Note: the PDK is modified. The flow below ran on ASAP7 with modified .lib files, in which the cells' delays, pin capacitances and power were randomly rescaled. The results are therefore not those of the original ASAP7. The other PDK files (.lef, .gds, wire RC) are unchanged.

File: src/rtl/bp_pkg.sv
`default_nettype none
// ============================================================================
//  Module      : bp_pkg
//  Description : Shared types and helpers for the branch prediction tracker.
//                Holds the default table index width, the PC-to-word helper
//                used to index the direction table, the in-flight FIFO entry
//                layout and the update FSM state encoding.
//  Revision    : 1.0 - initial release
// ============================================================================
package bp_pkg;

    localparam int IDX_W_DEF = 10;

    // Instruction-word address of a PC. Callers cast the result down to
    // their table index width, which yields PC[IDX_W+1:2].
    function automatic logic [31:0] pc_word_idx(input logic [31:0] pc);
        return {2'b00, pc[31:2]};
    endfunction

    typedef struct packed {
        logic [31:0] pc;
        logic        pred;
    } fifo_entry_t;

    typedef enum logic [0:0] {
        IDLE  = 1'b0,
        PULSE = 1'b1
    } upd_state_t;

endpackage : bp_pkg
`default_nettype wire

File: src/rtl/bp_inflight_fifo.sv
`default_nettype none
// ============================================================================
//  Module      : bp_inflight_fifo
//  Description : DEPTH-entry synchronous FIFO of predicted branches awaiting
//                resolution. Head is presented combinationally. Clear has
//                priority over push/pop and empties the FIFO in one edge.
//  Ports       : i_clk, i_rst_n (sync, active-low), i_push, i_pop, i_clear,
//                i_wr_data (entry to append), o_full, o_empty, o_head.
//  Revision    : 1.0 - initial release
// ============================================================================
module bp_inflight_fifo
    import bp_pkg::*;
#(
    parameter int DEPTH = 4
) (
    input  logic        i_clk,
    input  logic        i_rst_n,
    input  logic        i_push,
    input  logic        i_pop,
    input  logic        i_clear,
    input  fifo_entry_t i_wr_data,
    output logic        o_full,
    output logic        o_empty,
    output fifo_entry_t o_head
);

    localparam int PTR_W = $clog2(DEPTH);
    localparam int CNT_W = PTR_W + 1;

    fifo_entry_t      r_mem_q [DEPTH];
    logic [PTR_W-1:0] r_wr_ptr_q, w_wr_ptr_d;
    logic [PTR_W-1:0] r_rd_ptr_q, w_rd_ptr_d;
    logic [CNT_W-1:0] r_count_q,  w_count_d;

    assign o_full  = (r_count_q == CNT_W'(DEPTH));
    assign o_empty = (r_count_q == '0);
    assign o_head  = r_mem_q[r_rd_ptr_q];

    // DEPTH is a power of two, so pointer increment wraps naturally.
    always_comb begin
        w_wr_ptr_d = r_wr_ptr_q;
        w_rd_ptr_d = r_rd_ptr_q;
        w_count_d  = r_count_q;
        if (i_clear) begin
            w_wr_ptr_d = '0;
            w_rd_ptr_d = '0;
            w_count_d  = '0;
        end else begin
            if (i_push) w_wr_ptr_d = r_wr_ptr_q + PTR_W'(1);
            if (i_pop)  w_rd_ptr_d = r_rd_ptr_q + PTR_W'(1);
            case ({i_push, i_pop})
                2'b10:   w_count_d = r_count_q + CNT_W'(1);
                2'b01:   w_count_d = r_count_q - CNT_W'(1);
                default: w_count_d = r_count_q;
            endcase
        end
    end

    always_ff @(posedge i_clk) begin
        if (!i_rst_n) begin
            r_wr_ptr_q <= '0;
            r_rd_ptr_q <= '0;
            r_count_q  <= '0;
        end else begin
            r_wr_ptr_q <= w_wr_ptr_d;
            r_rd_ptr_q <= w_rd_ptr_d;
            r_count_q  <= w_count_d;
        end
    end

    // When full with a simultaneous pop, the write lands in the slot being
    // popped; the head has already been consumed this cycle.
    always_ff @(posedge i_clk) begin
        if (i_push && !i_clear) begin
            r_mem_q[r_wr_ptr_q] <= i_wr_data;
        end
    end

endmodule : bp_inflight_fifo
`default_nettype wire

File: src/rtl/branch_pred_tracker.sv
`default_nettype none
// ============================================================================
//  Module      : branch_pred_tracker
//  Description : Companion to the 2-bit direction table. Latches the table's
//                prediction for each fetched branch, keeps in-flight branches
//                in order, compares each resolution with its prediction and
//                drives the table update strobe.
//  Ports       : CLK, RESET (sync, active-low)
//                Fetch   : FetchValid, FetchIsBranch, FetchPC, PredVec,
//                          FetchStall
//                Predict : PredValid, PredTaken, PredPC (registered)
//                Resolve : ResolveValid, ResolveReady, ResolveTaken, ResolvePC
//                Update  : UpdBranch, UpdTaken, UpdPC
//                Status  : Mispredict, FlushReq (pulses), OrderErr (sticky)
//  Revision    : 1.0 - initial release
// ============================================================================
module branch_pred_tracker
    import bp_pkg::*;
#(
    parameter int IDX_W = IDX_W_DEF,
    parameter int DEPTH = 4
) (
    input  logic                CLK,
    input  logic                RESET,
    input  logic                FetchValid,
    input  logic                FetchIsBranch,
    input  logic [31:0]         FetchPC,
    input  logic [2**IDX_W-1:0] PredVec,
    output logic                FetchStall,
    output logic                PredValid,
    output logic                PredTaken,
    output logic [31:0]         PredPC,
    input  logic                ResolveValid,
    output logic                ResolveReady,
    input  logic                ResolveTaken,
    input  logic [31:0]         ResolvePC,
    output logic                UpdBranch,
    output logic                UpdTaken,
    output logic [31:0]         UpdPC,
    output logic                Mispredict,
    output logic                FlushReq,
    output logic                OrderErr
);

    upd_state_t  r_state_q,      w_state_d;
    logic        r_pred_valid_q, w_pred_valid_d;
    logic        r_pred_taken_q, w_pred_taken_d;
    logic [31:0] r_pred_pc_q,    w_pred_pc_d;
    logic        r_upd_taken_q,  w_upd_taken_d;
    logic [31:0] r_upd_pc_q,     w_upd_pc_d;
    logic        r_mispred_q,    w_mispred_d;
    logic        r_order_err_q,  w_order_err_d;

    logic [IDX_W-1:0] w_fetch_idx;
    fifo_entry_t      w_wr_entry;
    fifo_entry_t      w_head;
    logic             w_full, w_empty;
    logic             w_accept, w_pop, w_mispredict, w_order_bad, w_push;

    assign w_fetch_idx = IDX_W'(pc_word_idx(FetchPC));

    always_comb begin
        w_wr_entry      = '0;
        w_wr_entry.pc   = FetchPC;
        w_wr_entry.pred = PredVec[w_fetch_idx];
    end

    // Ready is gated by RESET so nothing is accepted while reset is held.
    assign ResolveReady = RESET & (r_state_q == IDLE);
    assign w_accept     = ResolveValid & ResolveReady;
    assign w_pop        = w_accept & ~w_empty;
    // Only a real head entry can mispredict; an empty resolve never flushes.
    assign w_mispredict = w_pop & (w_head.pred != ResolveTaken);
    assign w_order_bad  = w_accept & (w_empty | (w_head.pc != ResolvePC));
    // A full FIFO still takes a push when the head leaves the same cycle;
    // a flush drops any push that coincides with it.
    assign w_push       = FetchValid & FetchIsBranch & (~w_full | w_pop)
                          & ~w_mispredict;

    bp_inflight_fifo #(
        .DEPTH (DEPTH)
    ) u_fifo (
        .i_clk     (CLK),
        .i_rst_n   (RESET),
        .i_push    (w_push),
        .i_pop     (w_pop),
        .i_clear   (w_mispredict),
        .i_wr_data (w_wr_entry),
        .o_full    (w_full),
        .o_empty   (w_empty),
        .o_head    (w_head)
    );

    always_comb begin
        w_state_d      = r_state_q;
        w_pred_valid_d = w_push;
        w_pred_taken_d = r_pred_taken_q;
        w_pred_pc_d    = r_pred_pc_q;
        w_upd_taken_d  = r_upd_taken_q;
        w_upd_pc_d     = r_upd_pc_q;
        w_mispred_d    = w_mispredict;
        w_order_err_d  = r_order_err_q | w_order_bad;

        if (w_push) begin
            w_pred_taken_d = w_wr_entry.pred;
            w_pred_pc_d    = FetchPC;
        end

        case (r_state_q)
            IDLE: begin
                if (w_accept) begin
                    w_state_d     = PULSE;
                    w_upd_taken_d = ResolveTaken;
                    w_upd_pc_d    = ResolvePC;
                end
            end
            PULSE:   w_state_d = IDLE;
            default: w_state_d = IDLE;
        endcase
    end

    always_ff @(posedge CLK) begin
        if (!RESET) begin
            r_state_q      <= IDLE;
            r_pred_valid_q <= 1'b0;
            r_pred_taken_q <= 1'b0;
            r_pred_pc_q    <= '0;
            r_upd_taken_q  <= 1'b0;
            r_upd_pc_q     <= '0;
            r_mispred_q    <= 1'b0;
            r_order_err_q  <= 1'b0;
        end else begin
            r_state_q      <= w_state_d;
            r_pred_valid_q <= w_pred_valid_d;
            r_pred_taken_q <= w_pred_taken_d;
            r_pred_pc_q    <= w_pred_pc_d;
            r_upd_taken_q  <= w_upd_taken_d;
            r_upd_pc_q     <= w_upd_pc_d;
            r_mispred_q    <= w_mispred_d;
            r_order_err_q  <= w_order_err_d;
        end
    end

    assign FetchStall = w_full;
    assign PredValid  = r_pred_valid_q;
    assign PredTaken  = r_pred_taken_q;
    assign PredPC     = r_pred_pc_q;
    assign UpdBranch  = (r_state_q == PULSE);
    assign UpdTaken   = r_upd_taken_q;
    assign UpdPC      = r_upd_pc_q;
    assign Mispredict = r_mispred_q;
    assign FlushReq   = r_mispred_q;
    assign OrderErr   = r_order_err_q;

endmodule : branch_pred_tracker
`default_nettype wire

File: config.mk
export PLATFORM = asap7
export DESIGN_NAME = branch_pred_tracker
export DESIGN_NICKNAME = d
export VERILOG_FILES = /design/src/rtl/bp_pkg.sv /design/src/rtl/bp_inflight_fifo.sv /design/src/rtl/branch_pred_tracker.sv
export SDC_FILE = /design/constraint.sdc
export NUM_CORES = 1
export LEC_CHECK = 0
export ABC_AREA = 1
export BUFFER_PORTS_ARGS = -buffer_cell BUFx4_ASAP7_75t_R
export CORE_AREA = 3 3 36.9 37.1
export CORNER = WC
export CTS_BUF_LIST = BUFx8_ASAP7_75t_R
export DETAILED_ROUTE_END_ITERATION = 12
export DIE_AREA = 0 0 39.9 40.1
export GPL_TIMING_DRIVEN = 0
export PLACE_DENSITY = 0.69
export SLEW_MARGIN = 10
export SYNTH_ARGS = -nofsm -noshare
export SYNTH_HDL_FRONTEND = slang
export SYNTH_SLANG_ARGS = --single-unit
export WC_NLDM_LIB_FILES = /design/modified/asap7sc7p5t_AO_RVT_SS_nldm_211120.lib /design/modified/asap7sc7p5t_INVBUF_RVT_SS_nldm_220122.lib /design/modified/asap7sc7p5t_OA_RVT_SS_nldm_211120.lib /design/modified/asap7sc7p5t_SIMPLE_RVT_SS_nldm_211120.lib /design/modified/asap7sc7p5t_SEQ_RVT_SS_nldm_220123.lib
File: constraint.sdc
# times in ps, capacitances in fF
create_clock -name CLK -period 905 [get_ports CLK]
set_input_delay 45.25 -clock CLK [delete_from_list [all_inputs] [get_ports CLK]]
set_output_delay 45.25 -clock CLK [all_outputs]
set_load 5 [all_outputs]
File: asap7_excerpts/config.mk
# From asap7/config.mk (excerpt)
# A value set with ?= is a default, which the design's own settings replace.
export DONT_USE_CELLS          = *x1p*_ASAP7* *xp*_ASAP7*
export DONT_USE_CELLS          += SDF* ICG*
export PLACE_DENSITY ?= 0.60
export MIN_ROUTING_LAYER       ?= M2
export MIN_CLK_ROUTING_LAYER   ?= M4
export MAX_ROUTING_LAYER       ?= M7
File: asap7_excerpts/tech.lef
# From asap7/lef/asap7_tech_1x_201209.lef (excerpt)
LAYER M1
  TYPE ROUTING ;
  DIRECTION VERTICAL ;
  PITCH 0.036 ;
  WIDTH 0.018 ;
END M1
LAYER M2
  TYPE ROUTING ;
  DIRECTION HORIZONTAL ;
  WIDTH 0.018 ;
  PITCH 0.045 0.036 ;
END M2
LAYER M3
  TYPE ROUTING ;
  DIRECTION VERTICAL ;
  PITCH 0.036 ;
  WIDTH 0.018 ;
END M3
LAYER M4
  TYPE ROUTING ;
  DIRECTION HORIZONTAL ;
  PITCH 0.048 ;
  WIDTH 0.024 ;
END M4
LAYER M5
  TYPE ROUTING ;
  DIRECTION VERTICAL ;
  PITCH 0.048 ;
  WIDTH 0.024 ;
END M5
LAYER M6
  TYPE ROUTING ;
  DIRECTION HORIZONTAL ;
  PITCH 0.064 ;
  WIDTH 0.032 ;
END M6
LAYER M7
  TYPE ROUTING ;
  DIRECTION VERTICAL ;
  PITCH 0.064 ;
  WIDTH 0.032 ;
  TYPE ROUTING ;
  DIRECTION VERTICAL ;
END M7
# From asap7/lef/asap7sc7p5t_28_R_1x_220121a.lef (excerpt)
SITE asap7sc7p5t
  CLASS CORE ;
  SIZE 0.054 BY 0.270 ;
END asap7sc7p5t
File: asap7_excerpts/setRC.tcl
# From asap7/setRC.tcl (excerpt)
# kohm/um and fF/um, for estimates until the routed wires are extracted.
set_layer_rc -layer M2 -resistance 4.62311E-02 -capacitance 1.84542E-01
set_layer_rc -layer M3 -resistance 3.63251E-02 -capacitance 1.53955E-01
set_layer_rc -layer M4 -resistance 2.03083E-02 -capacitance 1.89434E-01
set_layer_rc -layer M5 -resistance 1.93005E-02 -capacitance 1.71593E-01
set_layer_rc -layer M6 -resistance 1.18619E-02 -capacitance 1.76146E-01
set_layer_rc -layer M7 -resistance 1.25311E-02 -capacitance 1.47030E-01
set_wire_rc -signal -resistance 3.23151E-02 -capacitance 1.73323E-01
set_wire_rc -clock -resistance 5.13971E-02 -capacitance 1.44549E-01
File: asap7_excerpts/modified/cells.lib
/* Modified .lib (not the original ASAP7 values) */
/* Excerpt of the modified library that the flow read. Cells: for some kinds of gate, the type with
   the most total area after synthesis. Some cells of the worst setup path after synthesis are
   included. Some of that path's arcs have their delay table, with only the index points near the
   path's slews and loads. Of an arc's conditions, only those that set its delay on the path are
   kept. The other tables are samples, cut to their first index points. All files have the units and
   conditions of the first. Other cells, attributes and tables are omitted. */
/* /design/modified/asap7sc7p5t_AO_RVT_SS_nldm_211120.lib (modified) */
library (asap7sc7p5t_AO_RVT_SS_nldm_211120) {
  delay_model : table_lookup;
  capacitive_load_unit (1,ff);
  leakage_power_unit : "1pW";
  time_unit : "1ps";
  voltage_unit : "1V";
  nom_voltage : 0.63;
  lu_table_template (delay_template_7x7_x1) {
    variable_1 : input_net_transition;
    variable_2 : total_output_net_capacitance;
  }
  power_lut_template (power_template_7x7_x1) {
    variable_1 : input_transition_time;
    variable_2 : total_output_net_capacitance;
  }
  cell (AO21x1_ASAP7_75t_R) {
    area : 0.08748;
    pin (Y) {
      direction : output;
      function : "(A1 * A2) + (B)";
      timing () {
        related_pin : "B";
        timing_sense : positive_unate;
        timing_type : combinational;
        when : "(!A1 * A2)";
        cell_fall (delay_template_7x7_x1) {
          index_1 ("20, 40, 80, 160");
          index_2 ("0.72, 1.44, 2.88");
          values ( \
            "55.1431, 62.4634, 74.9988", \
            "62.5797, 69.9038, 82.4792", \
            "73.3123, 81.1673, 94.2778", \
            "88.7503, 97.0161, 110.566" \
          );
        }
      }
    }
    pin (A1) {
      direction : input;
      capacitance : 0.596827;
    }
    pin (A2) {
      direction : input;
      capacitance : 0.612772;
    }
    pin (B) {
      direction : input;
      capacitance : 0.613804;
    }
  }
  cell (AOI21x1_ASAP7_75t_R) {
    area : 0.11664;
    leakage_power () {
      value : 3454.75;
    }
    pin (Y) {
      direction : output;
      function : "(!A1 * !B) + (!A2 * !B)";
      internal_power () {
        related_pin : "B";
        when : "(!A1 * !A2)";
        rise_power (power_template_7x7_x1) {
          index_1 ("5, 10");
          index_2 ("0.36, 0.72, 1.44");
          values ( \
            "0.234763, 0.237638, 0.240434", \
            "0.230717, 0.232241, 0.236198" \
          );
        }
      }
    }
    pin (A1) {
      direction : input;
      capacitance : 1.19416;
    }
    pin (A2) {
      direction : input;
      capacitance : 1.02701;
    }
    pin (B) {
      direction : input;
      capacitance : 1.23697;
    }
  }
}
/* /design/modified/asap7sc7p5t_INVBUF_RVT_SS_nldm_220122.lib (modified) */
library (asap7sc7p5t_INVBUF_RVT_SS_nldm_211120) {
  lu_table_template (delay_template_7x7_x1) {
    variable_1 : input_net_transition;
    variable_2 : total_output_net_capacitance;
  }
  cell (BUFx2_ASAP7_75t_R) {
    area : 0.0729;
    leakage_power () {
      value : 2017.91;
    }
    pin (Y) {
      direction : output;
      function : "A";
      timing () {
        related_pin : "A";
        timing_sense : positive_unate;
        timing_type : combinational;
        cell_rise (delay_template_7x7_x1) {
          index_1 ("40, 80");
          index_2 ("5.76, 11.52, 23.04");
          values ( \
            "60.9758, 82.9311, 126.603", \
            "73.3273, 95.4375, 138.966" \
          );
        }
      }
    }
    pin (A) {
      direction : input;
      capacitance : 0.53689;
    }
  }
  cell (INVx1_ASAP7_75t_R) {
    area : 0.04374;
    leakage_power () {
      value : 777.874;
    }
    pin (Y) {
      direction : output;
      function : "!A";
    }
    pin (A) {
      direction : input;
      capacitance : 0.787122;
    }
  }
  cell (INVx2_ASAP7_75t_R) {
    area : 0.05832;
    pin (Y) {
      direction : output;
      function : "!A";
      timing () {
        related_pin : "A";
        timing_sense : negative_unate;
        timing_type : combinational;
        cell_fall (delay_template_7x7_x1) {
          index_1 ("40, 80, 160");
          index_2 ("1.44, 2.88, 5.76");
          values ( \
            "22.0426, 29.4541, 40.648", \
            "29.7559, 40.2879, 55.8654", \
            "40.0429, 54.5515, 76.4521" \
          );
        }
      }
    }
    pin (A) {
      direction : input;
      capacitance : 1.50873;
    }
  }
}
/* /design/modified/asap7sc7p5t_OA_RVT_SS_nldm_211120.lib (modified) */
library (asap7sc7p5t_OA_RVT_SS_nldm_211120) {
  lu_table_template (delay_template_7x7_x1) {
    variable_1 : input_net_transition;
    variable_2 : total_output_net_capacitance;
  }
  cell (OA21x2_ASAP7_75t_R) {
    area : 0.10206;
    pin (Y) {
      direction : output;
      function : "(A1 * B) + (A2 * B)";
      timing () {
        related_pin : "A2";
        timing_sense : positive_unate;
        timing_type : combinational;
        cell_rise (delay_template_7x7_x1) {
          index_1 ("20, 40, 80");
          index_2 ("1.44, 2.88");
          values ( \
            "52.6693, 61.4604", \
            "62.3388, 71.0919", \
            "77.2811, 86.1909" \
          );
        }
      }
    }
    pin (A1) {
      direction : input;
      capacitance : 0.651516;
    }
    pin (A2) {
      direction : input;
      capacitance : 0.689513;
    }
    pin (B) {
      direction : input;
      capacitance : 0.675142;
    }
  }
  cell (OAI21x1_ASAP7_75t_R) {
    area : 0.11664;
    leakage_power () {
      value : 1890.12;
    }
    pin (Y) {
      direction : output;
      function : "(!A1 * !A2) + (!B)";
    }
    pin (A1) {
      direction : input;
      capacitance : 1.30586;
    }
    pin (A2) {
      direction : input;
      capacitance : 1.11045;
    }
    pin (B) {
      direction : input;
      capacitance : 1.4828;
    }
  }
}
/* /design/modified/asap7sc7p5t_SIMPLE_RVT_SS_nldm_211120.lib (modified) */
library (asap7sc7p5t_SIMPLE_RVT_SS_nldm_211120) {
  lu_table_template (delay_template_7x7_x1) {
    variable_1 : input_net_transition;
    variable_2 : total_output_net_capacitance;
  }
  power_lut_template (power_template_7x7_x1) {
    variable_1 : input_transition_time;
    variable_2 : total_output_net_capacitance;
  }
  cell (AND2x2_ASAP7_75t_R) {
    area : 0.08748;
    leakage_power () {
      value : 3658.71;
    }
    pin (Y) {
      direction : output;
      function : "(A * B)";
      internal_power () {
        related_pin : "B";
        rise_power (power_template_7x7_x1) {
          index_1 ("5, 10");
          index_2 ("1.44, 2.88, 5.76");
          values ( \
            "0.12774, 0.133306, 0.138249", \
            "0.126178, 0.131375, 0.136453" \
          );
        }
      }
    }
    pin (A) {
      direction : input;
      capacitance : 0.451971;
    }
    pin (B) {
      direction : input;
      capacitance : 0.495292;
    }
  }
  cell (AND3x1_ASAP7_75t_R) {
    area : 0.08748;
    pin (Y) {
      direction : output;
      function : "(A * B * C)";
      timing () {
        related_pin : "A";
        timing_sense : positive_unate;
        timing_type : combinational;
        cell_rise (delay_template_7x7_x1) {
          index_1 ("20, 40, 80");
          index_2 ("1.44, 2.88, 5.76");
          values ( \
            "47.3252, 58.789, 80.0406", \
            "53.868, 65.3228, 86.5724", \
            "64.1374, 75.9204, 97.2957" \
          );
        }
      }
    }
    pin (A) {
      direction : input;
      capacitance : 0.554155;
    }
    pin (B) {
      direction : input;
      capacitance : 0.516244;
    }
    pin (C) {
      direction : input;
      capacitance : 0.515446;
    }
  }
  cell (NAND2x1_ASAP7_75t_R) {
    area : 0.08748;
    leakage_power () {
      value : 1387.06;
    }
    pin (Y) {
      direction : output;
      function : "(!A) + (!B)";
      timing () {
        related_pin : "B";
        timing_sense : negative_unate;
        timing_type : combinational;
        cell_rise (delay_template_7x7_x1) {
          index_1 ("20, 40");
          index_2 ("1.44, 2.88, 5.76");
          values ( \
            "43.9698, 62.7778, 99.5983", \
            "57.8938, 77.2683, 113.922" \
          );
        }
      }
    }
    pin (A) {
      direction : input;
      capacitance : 1.31336;
    }
    pin (B) {
      direction : input;
      capacitance : 1.31271;
    }
  }
  cell (NOR2x1_ASAP7_75t_R) {
    area : 0.08748;
    leakage_power () {
      value : 1298.43;
    }
    pin (Y) {
      direction : output;
      function : "(!A * !B)";
      timing () {
        related_pin : "A";
        timing_sense : negative_unate;
        timing_type : combinational;
        cell_rise (delay_template_7x7_x1) {
          index_1 ("5, 10");
          index_2 ("0.72, 1.44, 2.88");
          values ( \
            "22.5904, 30.1236, 45.0255", \
            "25.2344, 32.8235, 47.7866" \
          );
        }
      }
    }
    pin (A) {
      direction : input;
      capacitance : 0.911999;
    }
    pin (B) {
      direction : input;
      capacitance : 0.926984;
    }
  }
  cell (XNOR2x1_ASAP7_75t_R) {
    area : 0.17496;
    pin (Y) {
      direction : output;
      function : "(A * B) + (!A * !B)";
      timing () {
        related_pin : "B";
        timing_sense : positive_unate;
        timing_type : combinational;
        when : "A";
        cell_fall (delay_template_7x7_x1) {
          index_1 ("10, 20");
          index_2 ("0.72, 1.44");
          values ( \
            "32.5915, 37.0616", \
            "36.9006, 41.3755" \
          );
        }
      }
    }
    pin (A) {
      direction : input;
      capacitance : 1.64386;
    }
    pin (B) {
      direction : input;
      capacitance : 1.65427;
    }
  }
  cell (XOR2x2_ASAP7_75t_R) {
    area : 0.16038;
    leakage_power () {
      value : 4015.67;
    }
    pin (Y) {
      direction : output;
      function : "(A * !B) + (!A * B)";
    }
    pin (A) {
      direction : input;
      capacitance : 0.999761;
    }
    pin (B) {
      direction : input;
      capacitance : 1.06336;
    }
  }
}
/* /design/modified/asap7sc7p5t_SEQ_RVT_SS_nldm_220123.lib (modified) */
library (asap7sc7p5t_SEQ_RVT_SS_nldm_220123) {
  lu_table_template (delay_template_7x7) {
    variable_1 : input_net_transition;
    variable_2 : total_output_net_capacitance;
  }
  power_lut_template (passive_power_template_7x1) {
    variable_1 : input_transition_time;
  }
  cell (DFFHQNx1_ASAP7_75t_R) {
    area : 0.2916;
    leakage_power () {
      value : 4722.36;
    }
    pin (QN) {
      direction : output;
      function : "IQN";
      timing () {
        related_pin : "CLK";
        timing_sense : non_unate;
        timing_type : rising_edge;
        cell_rise (delay_template_7x7) {
          index_1 ("5, 10, 20");
          index_2 ("1.44, 2.88, 5.76");
          values ( \
            "122.456, 142.475, 176.253", \
            "125.338, 145.367, 179.139", \
            "131.219, 151.24, 185.026" \
          );
        }
      }
    }
    pin (CLK) {
      direction : input;
      capacitance : 0.607428;
      internal_power () {
        when : "(!D * !QN)";
        fall_power (passive_power_template_7x1) {
          index_1 ("5, 10");
          values ( \
            "0.464841, 0.462675" \
          );
        }
      }
    }
    pin (D) {
      direction : input;
      capacitance : 0.713627;
    }
    ff (IQN,IQNN) {
      clocked_on : "CLK";
      next_state : "!D";
    }
  }
}
The following results are with the modified .lib, not the original.
## Yosys cells after proc, flatten, opt, wreduce, memory -nomap -nowiden

Memory sizes are Yosys's and may differ from the RTL's. A register that Yosys moved wholly into a read port is not among the register bits.
Cells that the tools add are included.

| storage, ports and cells | value |
|---|---|
| memories kept | 1 |
| output and inout port bits | 73 |
| memory bits (writable) | 132 |
| ROM bits | 0 |
| bits in latches | 0 |
| register bits | 77 |

Memories:

| name | words | width | read ports | clocked after Yosys merged registers in | write ports | line | text |
|---|---|---|---|---|---|---|---|
| u_fifo.r_mem_q | 4 | 33 | 1 | 1 | 1 | bp_inflight_fifo.sv:30 | `fifo_entry_t r_mem_q [DEPTH];` |

| cells by class | value |
|---|---|
| reductions and logical operators | 6 |
| multipliers | 0 |
| add/sub/neg operators | 4 |
| divide/modulo/power cells | 0 |
| bitwise logic cells | 16 |
| mux-type cells | 9 |
| equal/unequal tests | 5 |
| $lt $le $gt $ge | 1 |
| shift-type cells | 0 |

Operators with widths:

| cell | number |
|---|---|
| $ne 32x32->1 | 1 |
| $lt 10x11->1 const B | 1 |
| $bmux 1 s10 | 1 |
| $and 1x1->1 | 8 |
| $pmux 3 s2 | 1 |
| $not 1->1 | 5 |
| $add 2x1->2 const B | 2 |
| $mux 1 | 4 |
| $mux 2 | 2 |
| $add 3x1->3 const B | 1 |
| $eq 3x3->1 const B | 1 |
| $logic_not 3->1 | 1 |
| $or 1x1->1 | 3 |
| $sub 3x1->3 const B | 1 |
| $eq 2x1->1 const B | 1 |
| $eq 2x2->1 const B | 1 |
| $pmux 1 s2 | 1 |
| $reduce_and 2->1 | 1 |
| $reduce_bool 2->1 | 1 |
| $reduce_or 2->1 | 1 |
| $logic_and 1x1->1 | 1 |
| $logic_not 1->1 | 1 |
| $ne 1x1->1 | 1 |

## Logic depth before layout (Yosys ltp)

| depth | value |
|---|---|
| depth in word-level cells | 10 |
| depth in mapped cells | 19 |
| mapped depth without buffers | 16 |

## Cells and area by module

From an unflattened synthesis, not the netlist that was laid out.

| unflattened totals | value |
|---|---|
| cells, all modules | 3,442 |
| area total of the unflattened synthesis | 372.825 sq um |

By module, submodules not included:

| module | times used | cells each | area an instance (sq um) |
|---|---|---|---|
| branch_pred_tracker | 1 | 2,774 | 282.167 |
| bp_inflight_fifo | 1 | 668 | 90.658 |

## Worst setup path before layout

OpenSTA, ideal clock, no wires.

| timing | value |
|---|---|
| path type | reg-to-reg |
| from | register (tool-made name) |
| to | register u_fifo.r_wr_ptr_q[1] |
| setup time | 48.0 ps |
| stages on the path, launching flop included | 12 |
| clock period less this slack | 852.2 ps |
| path slack | 52.8 ps |
| data arrival time | 804.2 ps |
| path through | DFFHQNx1 > INVx2 > AO21x1 > AO21x1 > AND2x2 > XNOR2x1 > NAND2x1 > AND2x2 > AND3x1 > BUFx2 > BUFx3 > OA21x2 |

RTL lines:

| element | line | text |
|---|---|---|
| end signal, assigned | bp_inflight_fifo.sv:65 | `r_wr_ptr_q <= w_wr_ptr_d;` |
| end, declared | bp_inflight_fifo.sv:31 | `logic [PTR_W-1:0] r_wr_ptr_q, w_wr_ptr_d;` |

## Use of the excerpt's cells after synthesis

Cells by type:

| cell type | number | area (sq um) |
|---|---|---|
| DFFHQNx1 | 211 | 61.528 |
| AOI21x1 | 461 | 53.771 |
| AND2x2 | 593 | 51.876 |
| OAI21x1 | 401 | 46.773 |
| OA21x2 | 288 | 29.393 |
| AO21x1 | 293 | 25.632 |
| NOR2x1 | 278 | 24.319 |
| INVx1 | 394 | 17.234 |
| BUFx2 | 111 | 8.092 |
| XOR2x2 | 33 | 5.293 |
| AND3x1 | 46 | 4.024 |
| INVx2 | 6 | 0.350 |
| NAND2x1 | 2 | 0.175 |
| XNOR2x1 | 1 | 0.175 |
| types not in the excerpt (17) | 326 | 45.840 |
| all cells | 3,444 | 374.473 |

## Cell delays on the worst setup path before layout

OpenSTA, ideal clock, no wires.

| start of the path | value |
|---|---|
| path type | reg-to-reg |
| clock arrival at the launching flip-flop | 0.0 ps |

Arc by arc:

| cell type | timing arc | edges | slew at the input (ps) | fanout | load capacitance (fF) | cell delay (ps) |
|---|---|---|---|---|---|---|
| DFFHQNx1 | CLK->QN | rise->rise | 0.0 | 6 | 4.34 | 156.7 |
| INVx2 | A->Y | rise->fall | 125.2 | 7 | 4.93 | 62.0 |
| AO21x1 | B->Y | fall->fall | 67.8 | 1 | 0.61 | 68.9 |
| AO21x1 | B->Y | fall->fall | 27.0 | 1 | 0.50 | 55.4 |
| AND2x2 | B->Y | fall->fall | 23.0 | 1 | 1.65 | 39.7 |
| XNOR2x1 | B->Y | fall->fall | 18.6 | 1 | 1.31 | 40.0 |
| NAND2x1 | B->Y | fall->rise | 27.1 | 4 | 2.33 | 60.7 |
| AND2x2 | B->Y | rise->rise | 89.7 | 5 | 3.22 | 63.8 |
| AND3x1 | A->Y | rise->rise | 36.7 | 4 | 2.15 | 58.4 |
| BUFx2 | A->Y | rise->rise | 45.3 | 10 | 8.36 | 72.5 |
| BUFx3 | A->Y | rise->rise | 76.4 | 10 | 6.77 | 65.7 |
| OA21x2 | A2->Y | rise->rise | 46.7 | 1 | 0.71 | 60.4 |

| end of the path | value |
|---|---|
| data arrival time | 804.2 ps |
| data required time | 857.0 ps |
| path slack | 52.8 ps |

The following results are with the modified .lib, not the original.
==> summary.txt <==
Timing
  • Clock Skew: roughly 12 ps
  • Tmin final: ~900 ps
  • Hold Worst Slack: 3.49 ps
  • # setup viols final: 0
  • Final slew viol count: 0
  • Final hold violations: 0
  • Fmax: ~1100 MHz
  • Fin crit share: 98.1%
  • Slew Limit Headroom: about two fifths
  • Setup ws final: 17.4 ps
  • Worst-margin pin slew: 198 ps

CTS
  • Clock tree buffer depth: 3
  • CTS tree: built
  • TritonCTS Buffers: 27
  • Worst-skew pair later-pin latency: about 150 ps
  • CTS H-Tree Depth: 1
  • Clk sinks: 211
  • CTS clk-pin slew, worst paths: about 32 ps
  • CTS Root Buffer Type: BUFx8

Routing
  • Vias per cell: 7.62
  • DRT antenna net count: 0
  • Drt wl/cell: around 4.8 µm
  • Via count: between 30000 and 40000
  • DRT iter0 DRCs: about 560
  • DRC Markers: 0
  • Final wirelength: around 24000 µm
  • Drt first pass iters: 4

Critical path
  • Critical Path End Type: register
  • Worst EP arrival: around 1000 ps
  • WP data required: 1016 ps
  • Crit start category: register
  • Crit path kind: register to register
  • CP max FO: 10

Floorplanning
  • Initial core utilization: approximately a third
  • Top Ports: about 1200
  • Row count: 125
  • Placeable core area: 0.00114 mm²
  • Die area: between 0.0015 and 0.002 mm²
  • Die width: 39.9 µm
  • Die height: between 40 and 50 µm

Logic synthesis
  • Seq/Total Area, Yosys: approximately 16%
  • Netlist cell types: 31
  • Yosys warns: 1
  • Simple logic cell fraction of the synthesized area: approximately a quarter
  • Largest family of logic cells by synthesized area: compound AO/OA/AOI/OAI gates
  • Avg Synthesized Cell Area: between 0.1 and 0.15 µm²
  • Adder-Cell Fraction of Synth Area: 0%
  • Synth Register Bits: between 200 and 250
  • Gate Count Post-Synth: 3444
  • Post-Syn Area: approximately 370 µm²
  • Compound-Gate Fraction of Synth Area: a little over two fifths
  • XOR/XNOR share of the synthesized area: 1.50%
  • Mapped Nets: about 4500

Global route
  • Total Routing Usage GR: between 10% and 20%
  • Largest net degree at the start of global routing: 15
  • Congestion Overflow GR: 0
  • First-pass GRT wire length: about 31000 µm
  • Vias in the first global route: 34696

Place
  • Pre-CTS WS: -91.5 ps
  • Placed cells: 4912
  • Port Buf Inserts: approximately 1200
  • Final Wtd Congestion: about 0.70
  • Hpwl dp: ~21000 µm

Finish
  • Filler instances: just over 6000
  • FF+latch area: just over 60 µm²
  • Layout area overhead: 38.1%
  • Area occupied by multi-input gates: 262 µm²
  • Non-Filler Instances: roughly 5000
  • Nets: around 6000
  • Number of diodes: 0
  • Share of layout cells above drive strength 1: 54.2%

Run status
  • Status: finished, final reports clean

Power
  • Clock network fraction of design power: about 17%
  • Combinational Power Share: roughly 54%
  • Worst VDD drop: 1.48 mV
  • Power Density: approximately 2500 mW/mm²
  • Pint: roughly 0.86 mW
  • Pleak: roughly 8600 nW
  • Share of power burned in registers: between 20% and 30%
  • Sw Ratio: 33.2%
  • Net Switching: roughly 0.43 mW

Run
  • Max-Cap Viols: 0

Worst hold path
  • Hold Crit Class: primary input to register
[power by group through the flow]
stage                     Clock (mW)  Combinational, mW  Sequential (mW)
final                          0.224              0.708            0.370
after global routing           0.230              0.727            0.374
after CTS                      0.224              0.703            0.370
after detailed placement           0              0.691            0.379
after global placement             0              0.688            0.378
after floorplan                    0              0.459            0.375
[Yosys cell counts (all sizes together)]
cell / count / share of area, %
AND2: 594 / 14
AND3: 46 / 1.1
AND4: 5 / 0.14
AND5: 3 / 0.093
AO21: 293 / 6.8
AO32: 1 / 0.031
AOI21: 461 / 14
AOI211: 35 / 1.6
BUF: 301 / 8.8
DFFHQN: 211 / 16
INV: 402 / 4.8
NAND2: 2 / 0.047
NOR2: 319 / 8.1
NOR3: 46 / 2.0
OA21: 288 / 7.8
OA211: 1 / 0.031
OAI21: 401 / 12
XNOR2: 2 / 0.090
XOR2: 33 / 1.4
[worst max-delay path, stage by stage, from the launching register on]
cell and delay [ps]:
DFFHQNx1 161, INVx2 58, AO21x1 69, AO21x1 57
AND2x2 42, XNOR2x1 41, NAND2x1 65, AND2x2 66
AND3x1 66, BUFx4f 62, BUFx2 81, AO21x1 72
[sequential cells by signal, summed over array words and instances (netlist names), named ones only]
| register | flops |
|---|---|
| FlushReq | 1 |
| OrderErr | 1 |
| PredPC | 32 |
| PredTaken | 1 |
| PredValid | 1 |
| UpdBranch | 1 |
| UpdPC | 32 |
| UpdTaken | 1 |
| u_fifo.r_count_q | 3 |
| u_fifo.r_mem_q | 132 |
| u_fifo.r_rd_ptr_q | 2 |
| u_fifo.r_wr_ptr_q | 2 |
[path summary, 6_finish.rpt]
path                                          start                              end  slack (ps)  cells past startpoint
worst max-delay path                       register   u_fifo.r_mem_q[3][7]$_DFFE_PP_          17                     11
worst min-delay path                    FetchPC[15]  u_fifo.r_mem_q[3][16]$_DFFE_PP_           3                      3
worst max register to register             register   u_fifo.r_mem_q[3][7]$_DFFE_PP_          17                     11
worst min register to register  OrderErr$_SDFF_PN0_              OrderErr$_SDFF_PN0_         173                      2
[logic make-up (layout without fill, tap and decap cells)]
family / after synthesis / in the layout
AO/OA/AOI/OAI: 1480 / 1480
XOR/XNOR: 35 / 35
buffers and inverters: 703 / 2033
flip-flops: 211 / 211
AND/OR/NAND/NOR: 1015 / 1015
[metrics by stage]
step                      area (µm²)  power, mW  util (%)  setup TNS (ps)
final                            517       1.30      45.2               0
after global routing             517       1.33      45.2           -12.2
after CTS                        516       1.30      45.2               0
after detailed placement         501       1.07      43.9           -6011
after global placement           501       1.07      43.9           -6671
after floorplan                  374      0.834         -               0
[routing by layer]
| layer | wire length, µm | vias to the layer above | track usage [%] |
|---|---|---|---|
| M5 | 2990 | 48 | 12.4 |
| M7 | 57 | - | 0.345 |
| M4 | 4570 | 851 | 14.7 |
| M1 | - | 13895 | - |
| M6 | 139 | 18 | 0.893 |
| M3 | 9430 | 3643 | 29.4 |
| M2 | 7120 | 20319 | 29.7 |
[cell type report]
type / count / share of cell area (%)
repair buffers: 1280 / 24.6
well taps: 313 / 1.77
multi-input cells: 2530 / 50.7
plain buffers: 301 / 6.42
inverters: 402 / 3.44
flip-flops and latches: 211 / 11.9
clock inverters: 23 / 0.254
clock buffers: 27 / 0.914
[layout by cell type, fill, tap and decap left out, types with 23 or more instances in the layout]
cell type / synthesis / layout
AND2x2: 593 / 593
AND3x1: 46 / 46
AO21x1: 293 / 293
AOI211x1: 35 / 35
AOI21x1: 461 / 461
BUFx12f: 25 / 25
BUFx2: 111 / 222
BUFx3: 67 / 79
BUFx4: 14 / 1169
BUFx5: 23 / 23
BUFx6f: 38 / 41
BUFx8: 0 / 27
DFFHQNx1: 211 / 211
INVx1: 394 / 402
NOR2x1: 278 / 278
NOR2x2: 41 / 41
NOR3x1: 46 / 46
OA21x2: 288 / 288
OAI21x1: 401 / 401
XOR2x2: 33 / 33
[repair_timing]
action | 4_1_cts | 5_1_grt
setup buffers | 3 | 5
resized for setup | 5 | 15
endpoints found under the hold margin | 165 | 2
hold buffers | 115 | 2
pin swaps | 0 | 2
endpoints found under the setup margin | 154 | 137
Note: power is estimated with default switching activity, not from simulation.
